==> config.mk <==
export PLATFORM = asap7
export DESIGN_NAME = demux_striping_n
export DESIGN_NICKNAME = d
export VERILOG_FILES = /design/src/rtl/demux_striping_n.sv
export SDC_FILE = /design/constraint.sdc
export NUM_CORES = 1
export LEC_CHECK = 0
export BUFFER_PORTS_ARGS = -buffer_cell BUFx2_ASAP7_75t_R
export CAP_MARGIN = 10
export CORE_ASPECT_RATIO = 0.5
export CORE_MARGIN = 2.5
export CORE_UTILIZATION = 47
export CORNER = BC
export CTS_BUF_LIST = BUFx16f_ASAP7_75t_R
export DETAILED_ROUTE_END_ITERATION = 16
export GPL_ROUTABILITY_DRIVEN = 1
export PLACE_DENSITY = 0.76
export SYNTH_ARGS = -nofsm -noshare
export SYNTH_HDL_FRONTEND = slang
export SYNTH_SLANG_ARGS = --single-unit
export TNS_END_PERCENT = 10
==> constraint.sdc <==
# times in ps, capacitances in fF
create_clock -name clk_f -period 147 [get_ports clk_f]
set_input_delay 14.7 -clock clk_f [delete_from_list [all_inputs] [get_ports clk_f]]
set_output_delay 14.7 -clock clk_f [all_outputs]
set_load 5 [all_outputs]
==> src/rtl/demux_striping_n.sv <==
// Round-robin striping demux: one input word stream spread over NUM_LANES registered lanes.
// Optional STRIPE_SYNC_EN: sop_in on a transfer realigns the stripe to lane 0.
module demux_striping_n #(
    parameter int DATA_WIDTH = 32,
    parameter int NUM_LANES  = 2,
    parameter int LANE_W     = $clog2(NUM_LANES)
) (
    input  logic                            clk_f,
    input  logic                            reset_L,
    input  logic [DATA_WIDTH-1:0]           data_in,
    input  logic                            valid_in,
    input  logic                            sop_in,
    output logic                            ready_out,
    input  logic [NUM_LANES-1:0]            lane_ready_in,
    output logic [NUM_LANES*DATA_WIDTH-1:0] data_out,
    output logic [NUM_LANES-1:0]            valid_out,
    output logic [LANE_W-1:0]               lane_ptr
);

    generate
        if (NUM_LANES < 2 || NUM_LANES > 8) begin : g_bad_lanes
            $error("demux_striping_n: NUM_LANES must be 2..8");
        end
    endgenerate

    logic [NUM_LANES-1:0]  lane_vld;
    logic [DATA_WIDTH-1:0] lane_dat [NUM_LANES];
    logic [NUM_LANES-1:0]  tgt_sel;
    logic [LANE_W-1:0]     tgt;
    logic [LANE_W-1:0]     ptr_nxt;
    logic                  xfer;

`ifdef STRIPE_SYNC_EN
    assign tgt = sop_in ? '0 : lane_ptr;
`else
    logic sop_unused;
    assign sop_unused = sop_in;
    assign tgt        = lane_ptr;
`endif

    // Only the target lane may accept; a stalled target blocks everything.
    always_comb begin
        tgt_sel   = '0;
        ready_out = 1'b0;
        for (int i = 0; i < NUM_LANES; i++) begin
            if (tgt == LANE_W'(i)) begin
                tgt_sel[i] = 1'b1;
                ready_out  = !lane_vld[i] || lane_ready_in[i];
            end
        end
    end

    assign xfer = valid_in && ready_out;

    always_comb begin
        ptr_nxt = lane_ptr;
        if (xfer) begin
            if (tgt == LANE_W'(NUM_LANES - 1))
                ptr_nxt = '0;
            else
                ptr_nxt = tgt + 1'b1;
        end
    end

    always_ff @(posedge clk_f or negedge reset_L) begin
        if (!reset_L)
            lane_ptr <= '0;
        else
            lane_ptr <= ptr_nxt;
    end

    generate
        for (genvar g = 0; g < NUM_LANES; g++) begin : g_lane
            always_ff @(posedge clk_f or negedge reset_L) begin
                if (!reset_L) begin
                    lane_dat[g] <= '0;
                    lane_vld[g] <= 1'b0;
                end else if (xfer && tgt_sel[g]) begin
                    lane_dat[g] <= data_in;
                    lane_vld[g] <= 1'b1;
                end else if (lane_vld[g] && lane_ready_in[g]) begin
                    lane_vld[g] <= 1'b0;
                end
            end

            assign data_out[g*DATA_WIDTH +: DATA_WIDTH] = lane_dat[g];
        end
    endgenerate

    assign valid_out = lane_vld;

endmodule
==> results of run 1 <==
==> what timing repair did <==
item / in CTS / in global routing
setup endpoints to repair: 16 / 41
resized for setup: 11 / 8
gates cloned: 0 / 2
pin swaps: 3 / 3
setup buffers: 4 / 0
hold buffers: 36 / 0
hold endpoints to repair: 53 / 0
==> per-layer routing <==
layer	share of wire, %	vias to the layer above	global-route usage, %
M7	0	-	0
M5	8.0	0	3.06
M4	14	77	3.99
M1	-	1302	-
M2	33	1845	12.1
M6	0	0	0
M3	45	263	12.0
==> metrics by stage <==
| stage | power (uW) | util, % |
|---|---|---|
| after global routing | 4300 | 70.7 |
| after detailed placement | 3250 | 63.0 |
| after global placement | 3240 | 63.0 |
| final | 4160 | 70.7 |
| after CTS | 4180 | 70.3 |
| after floorplan | 2690 | - |
==> Yosys cell counts, drive strengths merged <==
cell type and count:
OAI21 1, NAND3 1, OAI22 1, NAND2 1, BUF 21, TIEHI 1
DFFASRHQN 67, OA211 1, OR3 1, NOR2 32, AO21 65, AND4 32
OA21 1, OR2 1, INV 68
==> cells by family (layout without fill, tap and decap cells) <==
family,Yosys count,after routing,share of synthesized area [%]
buffers and inverters,89,246,12.0
other,1,67,0.0999
DFF,67,67,58.0
and+or+nand+nor,68,68,15.1
AOI/OAI and AO/OA,69,69,14.8
==> state kept, by name, indices dropped and copies added, names as in the netlist <==
signal / cells
data_out: 64
valid_out: 2
lane_ptr: 1
==> area by class of cell <==
type	count	area, um2	share of cell area [%]
repair buffers	164	13.4	21.4
inverters	68	3.02	4.84
tie cells	67	2.93	4.70
multi-input cells	137	13.1	21.0
well taps	48	1.40	2.24
clock buffers	9	2.89	4.63
clock inverters	5	0.306	0.491
flip-flops and latches	67	25.4	40.7
==> final timing paths <==
path / slack, ps / endpoint / start
setup / recovery: -18 / ready_out / lane_ptr
hold reg to reg: 47 / data_out[36] / data_out[36]
setup reg to reg: -7 / data_out[47] / lane_ptr
min in group asynchronous: 7 / data_out[1] / reset_L
max in group asynchronous: 113 / data_out[29] / reset_L
hold / removal: 3 / data_out[24] / data_in[24]
==> power groups by stage <==
stage               logic, uW  clock network, uW  registers, uW
floorplan                1380                  0           1320
global placement         1910                  0           1330
detailed placement       1920                  0           1330
CTS                      1980                872           1320
global route             2070                895           1340
finish                   1970                867           1320
==> critical path: stages, from the launching register on <==
cell and delay, ps:
DFFASRHQNx1 41, BUFx3 17, INVx4 6, OR3x1 19, OA21x2 14, BUFx6f 14
==> flow_summary.ini, run 1 <==
[clock_tree]
cts_made_buffers = 9
cts.path.max_buffers = 2
clock_sinks = 67
path_clk_slew_ps = 8
clk_latency_ps = 39
htreeDepth = 3
cts-root-buf = BUFx16f
cts_tree = built

[timing]
tightest_slew_ps = 53.8
hold_ws_ps = 3.31
worst_slack_ps = -17.9
hold_viol = 0
finalCriticalPeriod_ps = 165
drv_slew = 0
tns_ps = -144
fin_skew_ps = 4.61
relSlewSlack_pct = 83.2
max_freq_mhz = 6060
rsz0062_at_grt = true
setup_viol = 28
post-route-period-util_pct = 112

[worst_setup_path]
required_ps = 132
rr_worst_depth = 6
cp-start-kind = register
critPathKind = register to output port
endpoint_kind = output port
path_max_fanout = 3
crit_arrival_ps = 150

[placed_design]
globalplace.congestion = 0.520
dp_cells = 509
port_buffers = 104
pre_cts_ws_ps = 1.19
place_area_um2 = 55.5
hpwl_um = 838

[power]
clockPowerShare_pct = 20.8
comb_power_share_pct = 47.4
p_leak_uw = 0.0295
powerDensity_mw_per_mm2 = 66700
swShare_pct = 39.4
p_int_uw = 2520
seq_power_share_pct = 31.8
irDropWorstVdd_mv = 18.1
p_sw_uw = 1640

[synthesis]
synth_top_area_cell = DFFASRHQNx1
ys_seq_area_share_pct = 58.0
synth_area_um2 = 43.8
syn_area_per_cell_um2 = 0.149
yosysWarnings = 1
yosys.cell_types.count = 21
ys_ff_latch = 67
netlist.area_leader.share_pct = 58.0
synth_cells = 294
synth.area.top_cells = DFFASRHQNx1 (58%), AO21x1 (9.0%), AND4x1 (7.5%)

[run_status]
failed_checks = negative setup slack
status = complete, but fails checks

[layout]
final_common_cell = BUFx2
mostFrequentLayoutCells = BUFx2 (138), INVx1 (68), DFFASRHQNx1 (67), TIEHIx1 (67), AO21x1 (45)
final_nets = 552
fin_cells = 565
fillers = 458
drive_gt1_share_pct = 39.1
syn_to_final_growth_pct = 42.5
n_antenna_cell = 0
final_cell_area_um2 = 62.4

[floorplan]
dieArea_um2 = 220
die_y_um = 11.8
core_area_um2 = 88.2
die_w_um = 18.6
io_pins = 106
start_util_pct = 49.6
row_count = 24

[drt]
route.detailed.drc = 0
routed_wl_um = 1130
drt-pass1-iter-count = 4
via_per_inst = 6.17
routedWlPerCell_um = 2.00
vias = 3487
wl_m3_um = 513
m4_length_um = 154
first_iter_violations = 105
antenna_left = 0
wl_m2_um = 372

[job]
maxCapViolations = 0

[worst_hold_path]
whs_path_depth = 3
hold_class = input port to register

[grt]
grt_start_max_net_pins = 26
grt_pass1_wl_um = 1730
track_usage_pct = 6.32
grt_pass1_vias = 3248
grt_overflow = 0
No activity file was read; power rests on OpenSTA's default activity.
==> run 2: changes to the inputs <==
==> constraint.sdc (replaced) <==
# times in ps, capacitances in fF
create_clock -name clk_f -period 147 [get_ports clk_f]
set_input_delay 29.4 -clock clk_f [delete_from_list [all_inputs] [get_ports clk_f]]
set_output_delay 29.4 -clock clk_f [all_outputs]
set_load 5 [all_outputs]
==> flow_summary.ini, run 2 (synthesized netlist as in run 1, its figures left out) <==
[worst_setup_path]
critPathTopFamily = flip-flops
r2r_end = data_out[32]
cpPeakStageDelay_ps = 46
path_max_fanout = 3
rr_worst_depth = 7
required_ps = 118
critPathKind = register to output port
crit_arrival_ps = 144
crit_end = ready_out
cp-startpoint = lane_ptr
critical_path_buf_inv_count = 2
cp-start-kind = register
reg2reg_setup_slack_ps = -23
endpoint_kind = output port
path_cells = INVx2, OR3x1, OA21x2, BUFx6f
crit_slowest_cell = DFFASRHQNx1
r2r_start = lane_ptr
crit_cells = 4

[clock_tree]
htreeDepth = 3
cts_made_buffers = 9
clock_sinks = 67
clk_latency_ps = 37
path_clk_slew_ps = 8
cts.path.max_buffers = 2
cts-root-buf = BUFx16f
cts_tree = built

[timing]
tightest_slew_ps = 53.6
relSlewSlack_pct = 83.2
worst_slack_ps = -26.9
drv_slew = 0
max_freq_mhz = 5750
setup_viol = 64
finalCriticalPeriod_ps = 174
post-route-period-util_pct = 118
rsz0062_at_grt = true
fin_skew_ps = 3.56
hold_viol = 0

[drt]
routed_wl_um = 1100
drt-pass1-iter-count = 4
first_iter_violations = 116
vias = 3339
via_per_inst = 6.23
antenna_left = 0
routedWlPerCell_um = 2.05
route.detailed.drc = 0

[layout]
mostFrequentLayoutCells = BUFx2 (103), INVx1 (69), DFFASRHQNx1 (67), TIEHIx1 (67), AO21x1 (45)
final_common_cell = BUFx2
final_nets = 522
syn_to_final_growth_pct = 38.7
largest_register_ffs = 64
drive_gt1_share_pct = 35.2
fin_cells = 536
n_antenna_cell = 0

[run_status]
failed_checks = negative setup slack
status = complete, but fails checks

[floorplan]
start_util_pct = 49.6
dieArea_um2 = 220
die_y_um = 11.8
row_count = 24
die_w_um = 18.6
core_area_um2 = 88.2
io_pins = 106

[grt]
grt_overflow = 0
grt_pass1_wl_um = 1650
grt_start_max_net_pins = 32
grt_pass1_vias = 3062
track_usage_pct = 6.05

[placed_design]
pre_cts_ws_ps = -2.01
globalplace.congestion = 0.523
port_buffers = 104
hpwl_um = 846
dp_cells = 511

[job]
maxCapViolations = 0

[power]
p_leak_uw = 0.0286
irDropWorstVdd_mv = 16.1
powerDensity_mw_per_mm2 = 69200

[worst_hold_path]
hold_class = input port to register
run 2: cell types whose count changed in the layout (fill, tap and decap cells not counted):
cell     change
INVx2        +1
INVx4        -1
BUFx10       -1
INVx1        +1
BUFx3        +2
BUFx12f      +3
BUFx4        +1
BUFx2       -35
run 2: final cells by class:
cell class              count  area [um2]
clock buffers               9        2.89
clock inverters             6       0.335
fillers                   481        27.5
inverters                  68        3.00
multi-input cells         137        13.1
flip-flops and latches     67        25.4
well taps                  48        1.40
tie cells                  67        2.93
repair buffers            134        11.7
run 2: worst min-delay path by stage:
stage	from	end	cells past startpoint
6_report	data_in[3]	data_out[3]	2
2_1_floorplan	reset_L	data_out[0]	0
3_5_place_dp	reset_L	data_out[22]	1
5_1_grt	data_in[3]	data_out[3]	2
4_1_cts	data_in[3]	data_out[3]	2
3_3_place_gp	reset_L	data_out[22]	1
run 2: metrics by stage:
| stage | total power, uW | utilization [%] | setup TNS, ps | hold WS [ps] | area, um2 |
|---|---|---|---|---|---|
| 4_1_cts | 4200 | 68.2 | -438 | 5.33 | 60.2 |
| 3_5_place_dp | 3260 | 63.2 | -2.81 | 36.1 | 55.8 |
| 3_3_place_gp | 3250 | 63.2 | 0 | 36.3 | 55.8 |
| 5_1_grt | 4340 | 68.8 | -992 | 4.77 | 60.7 |
| 6_report | 4200 | 68.8 | -724 | 6.16 | 60.7 |
| 2_1_floorplan | 2690 | - | -121 | 12.5 | 46.7 |
run 2: report_power, final:
| part | internal, uW | switching, uW |
|---|---|---|
| clock network | 566 | 302 |
| registers | 1150 | 172 |
| logic | 837 | 1170 |
| total | 2550 | 1650 |
run 2: repair_timing:
item                                   in CTS  in global routing
hold buffers                                2                  0
setup buffers                               4                  1
setup endpoints to repair                  21                 67
gates resized for setup                    17                  5
cloned                                      0                  3
endpoints found under the hold margin       8                  0
pin swaps                                  16                 13
run 2: per-layer routing:
metal | routed length (um) | GRT usage [%]
M7 | 0 | 0
M6 | 0 | 0
M5 | 116 | 3.77
M4 | 165 | 3.99
M3 | 466 | 10.9
M2 | 348 | 11.4
run 2: worst register-to-register path: cells and delay by family (launching register included):
family / cells / stage delay [ps]
buf+inv: 5 / 74
flops: 1 / 47
simple gates: 1 / 21
compound gates: 1 / 13
==> run 3: changes to the inputs <==
- GPL_ROUTABILITY_DRIVEN: 1 -> 0
- RECOVER_POWER: unset -> 100
==> flow_summary.ini, run 3 (synthesized netlist as in run 1, its figures left out) <==
[timing]
setup_viol = 64
drv_slew = 0
post-route-period-util_pct = 118
relSlewSlack_pct = 67.6
fin_skew_ps = 3.56
rsz0062_at_grt = true
finalCriticalPeriod_ps = 174
worst_slack_ps = -26.9
tightest_slew_ps = 104
hold_viol = 0
max_freq_mhz = 5750

[drt]
first_iter_violations = 117
route.detailed.drc = 0
drt-pass1-iter-count = 4
antenna_left = 0
wl_m2_um = 347
vias = 3336
wl_m3_um = 464
via_per_inst = 6.22
routedWlPerCell_um = 2.04
routed_wl_um = 1100
m4_length_um = 166

[power]
powerDensity_mw_per_mm2 = 69400
p_int_uw = 2550
comb_power_share_pct = 47.8
seq_power_share_pct = 31.5
p_total_uw = 4200
p_sw_uw = 1650
clockPowerShare_pct = 20.7
p_leak_uw = 0.0284
irDropWorstVdd_mv = 16.1
swShare_pct = 39.2

[floorplan]
start_util_pct = 49.6
dieArea_um2 = 220
row_count = 24
io_pins = 106
core_area_um2 = 88.2
die_y_um = 11.8
die_w_um = 18.6

[worst_setup_path]
critPathTopFamily = flip-flops
cpPeakStageDelay_ps = 46
crit_arrival_ps = 144
critPathKind = register to output port
required_ps = 118
critical_path_buf_inv_count = 2
crit_slowest_cell = DFFASRHQNx1
path_max_fanout = 3
cp-start-kind = register
path_cells = INVx2, OR3x1, OA21x2, BUFx6f
endpoint_kind = output port
rr_worst_depth = 7
crit_cells = 4

[layout]
largest_register_ffs = 64
final_common_cell = BUFx2
syn_to_final_growth_pct = 38.3
fillers = 485
n_antenna_cell = 0
final_nets = 522
fin_cells = 536
mostFrequentLayoutCells = BUFx2 (105), INVx1 (69), DFFASRHQNx1 (67), TIEHIx1 (67), AO21x1 (45)
seq_area_um2 = 25.4
multi_input_area_um2 = 13.1
drive_gt1_share_pct = 35.2

[grt]
track_usage_pct = 6.05
grt_overflow = 0
grt_pass1_vias = 3062
grt_pass1_wl_um = 1650
grt_start_max_net_pins = 32

[run_status]
status = complete, but fails checks
failed_checks = negative setup slack

[clock_tree]
cts_made_buffers = 9
clock_sinks = 67
cts_tree = built
cts.path.max_buffers = 2
htreeDepth = 3
path_clk_slew_ps = 8
cts-root-buf = BUFx16f
clk_latency_ps = 37

[worst_hold_path]
hold_class = input port to register
whs_path_depth = 2

[job]
maxCapViolations = 0

[placed_design]
hpwl_um = 846
dp_cells = 511
port_buffers = 104
==> run 3: cell count changes in the layout (fill, tap and decap cells not counted) <==
| cell | delta |
|---|---|
| BUFx2 | +2 |
| BUFx6f | -2 |
==> run 3: worst paths after layout <==
path	from	end	slack, ps
worst max register to register	lane_ptr	data_out[32]	-23
min in group asynchronous	reset_L	data_out[22]	10
worst max-delay path	lane_ptr	ready_out	-27
worst min-delay path	data_in[3]	data_out[3]	6
worst min register to register	data_out[55]	data_out[55]	47
max in group asynchronous	reset_L	data_out[39]	63
==> run 3: what timing repair did <==
action | CTS | global route
cloned | 0 | 3
resized for setup | 17 | 5
endpoints found under the setup margin | 21 | 67
setup buffers | 4 | 1
hold buffers | 2 | 0
pin swaps | 16 | 13
hold endpoints to repair | 8 | 0
==> run 3: layer usage <==
| metal | vias to the layer above | share of wire, % | global-route usage [%] |
|---|---|---|---|
| M2 | 1739 | 32 | 11.4 |
| M7 | - | 0 | 0 |
| M6 | 0 | 0 | 0 |
| M5 | 2 | 11 | 3.77 |
| M1 | 1243 | - | - |
| M3 | 260 | 42 | 10.9 |
| M4 | 92 | 15 | 3.99 |
==> run 3: layout make-up <==
| class | instances | share of cell area [%] |
|---|---|---|
| clock buffer | 9 | 4.77 |
| clock inverter | 6 | 0.554 |
| inverter | 68 | 4.96 |
| multi-input combinational | 137 | 21.6 |
| sequential | 67 | 41.9 |
| tap | 48 | 2.31 |
| tie | 67 | 4.84 |
| timing repair buffer | 134 | 19.0 |
==> run 3: per-stage QoR <==
stage / setup slack (ps) / setup TNS (ps) / area (um2) / util [%] / hold WS [ps]
floorplan: -5.80 / -121 / 46.7 / - / 12.5
global placement: 1.28 / 0 / 55.8 / 63.2 / 36.3
detailed placement: -2.01 / -2.81 / 55.8 / 63.2 / 36.1
CTS: -25.9 / -438 / 60.2 / 68.2 / 5.33
global route: -31.2 / -992 / 60.6 / 68.7 / 4.77
finish: -26.9 / -717 / 60.6 / 68.7 / 6.16
==> run 3: worst register-to-register path: cells and delay by family (launching register included) <==
family / cells / stage delay, ps
buf+inv: 5 / 74
flops: 1 / 47
compound gates: 1 / 13
simple gates: 1 / 21
==> run 3: power by group through the flow <==
stage / clock [uW] / combinational, uW / sequential, uW
finish: 868 / 2010 / 1320
global route: 897 / 2100 / 1340
CTS: 870 / 2010 / 1320
detailed placement: 0 / 1930 / 1330
global placement: 0 / 1920 / 1330
floorplan: 0 / 1380 / 1320
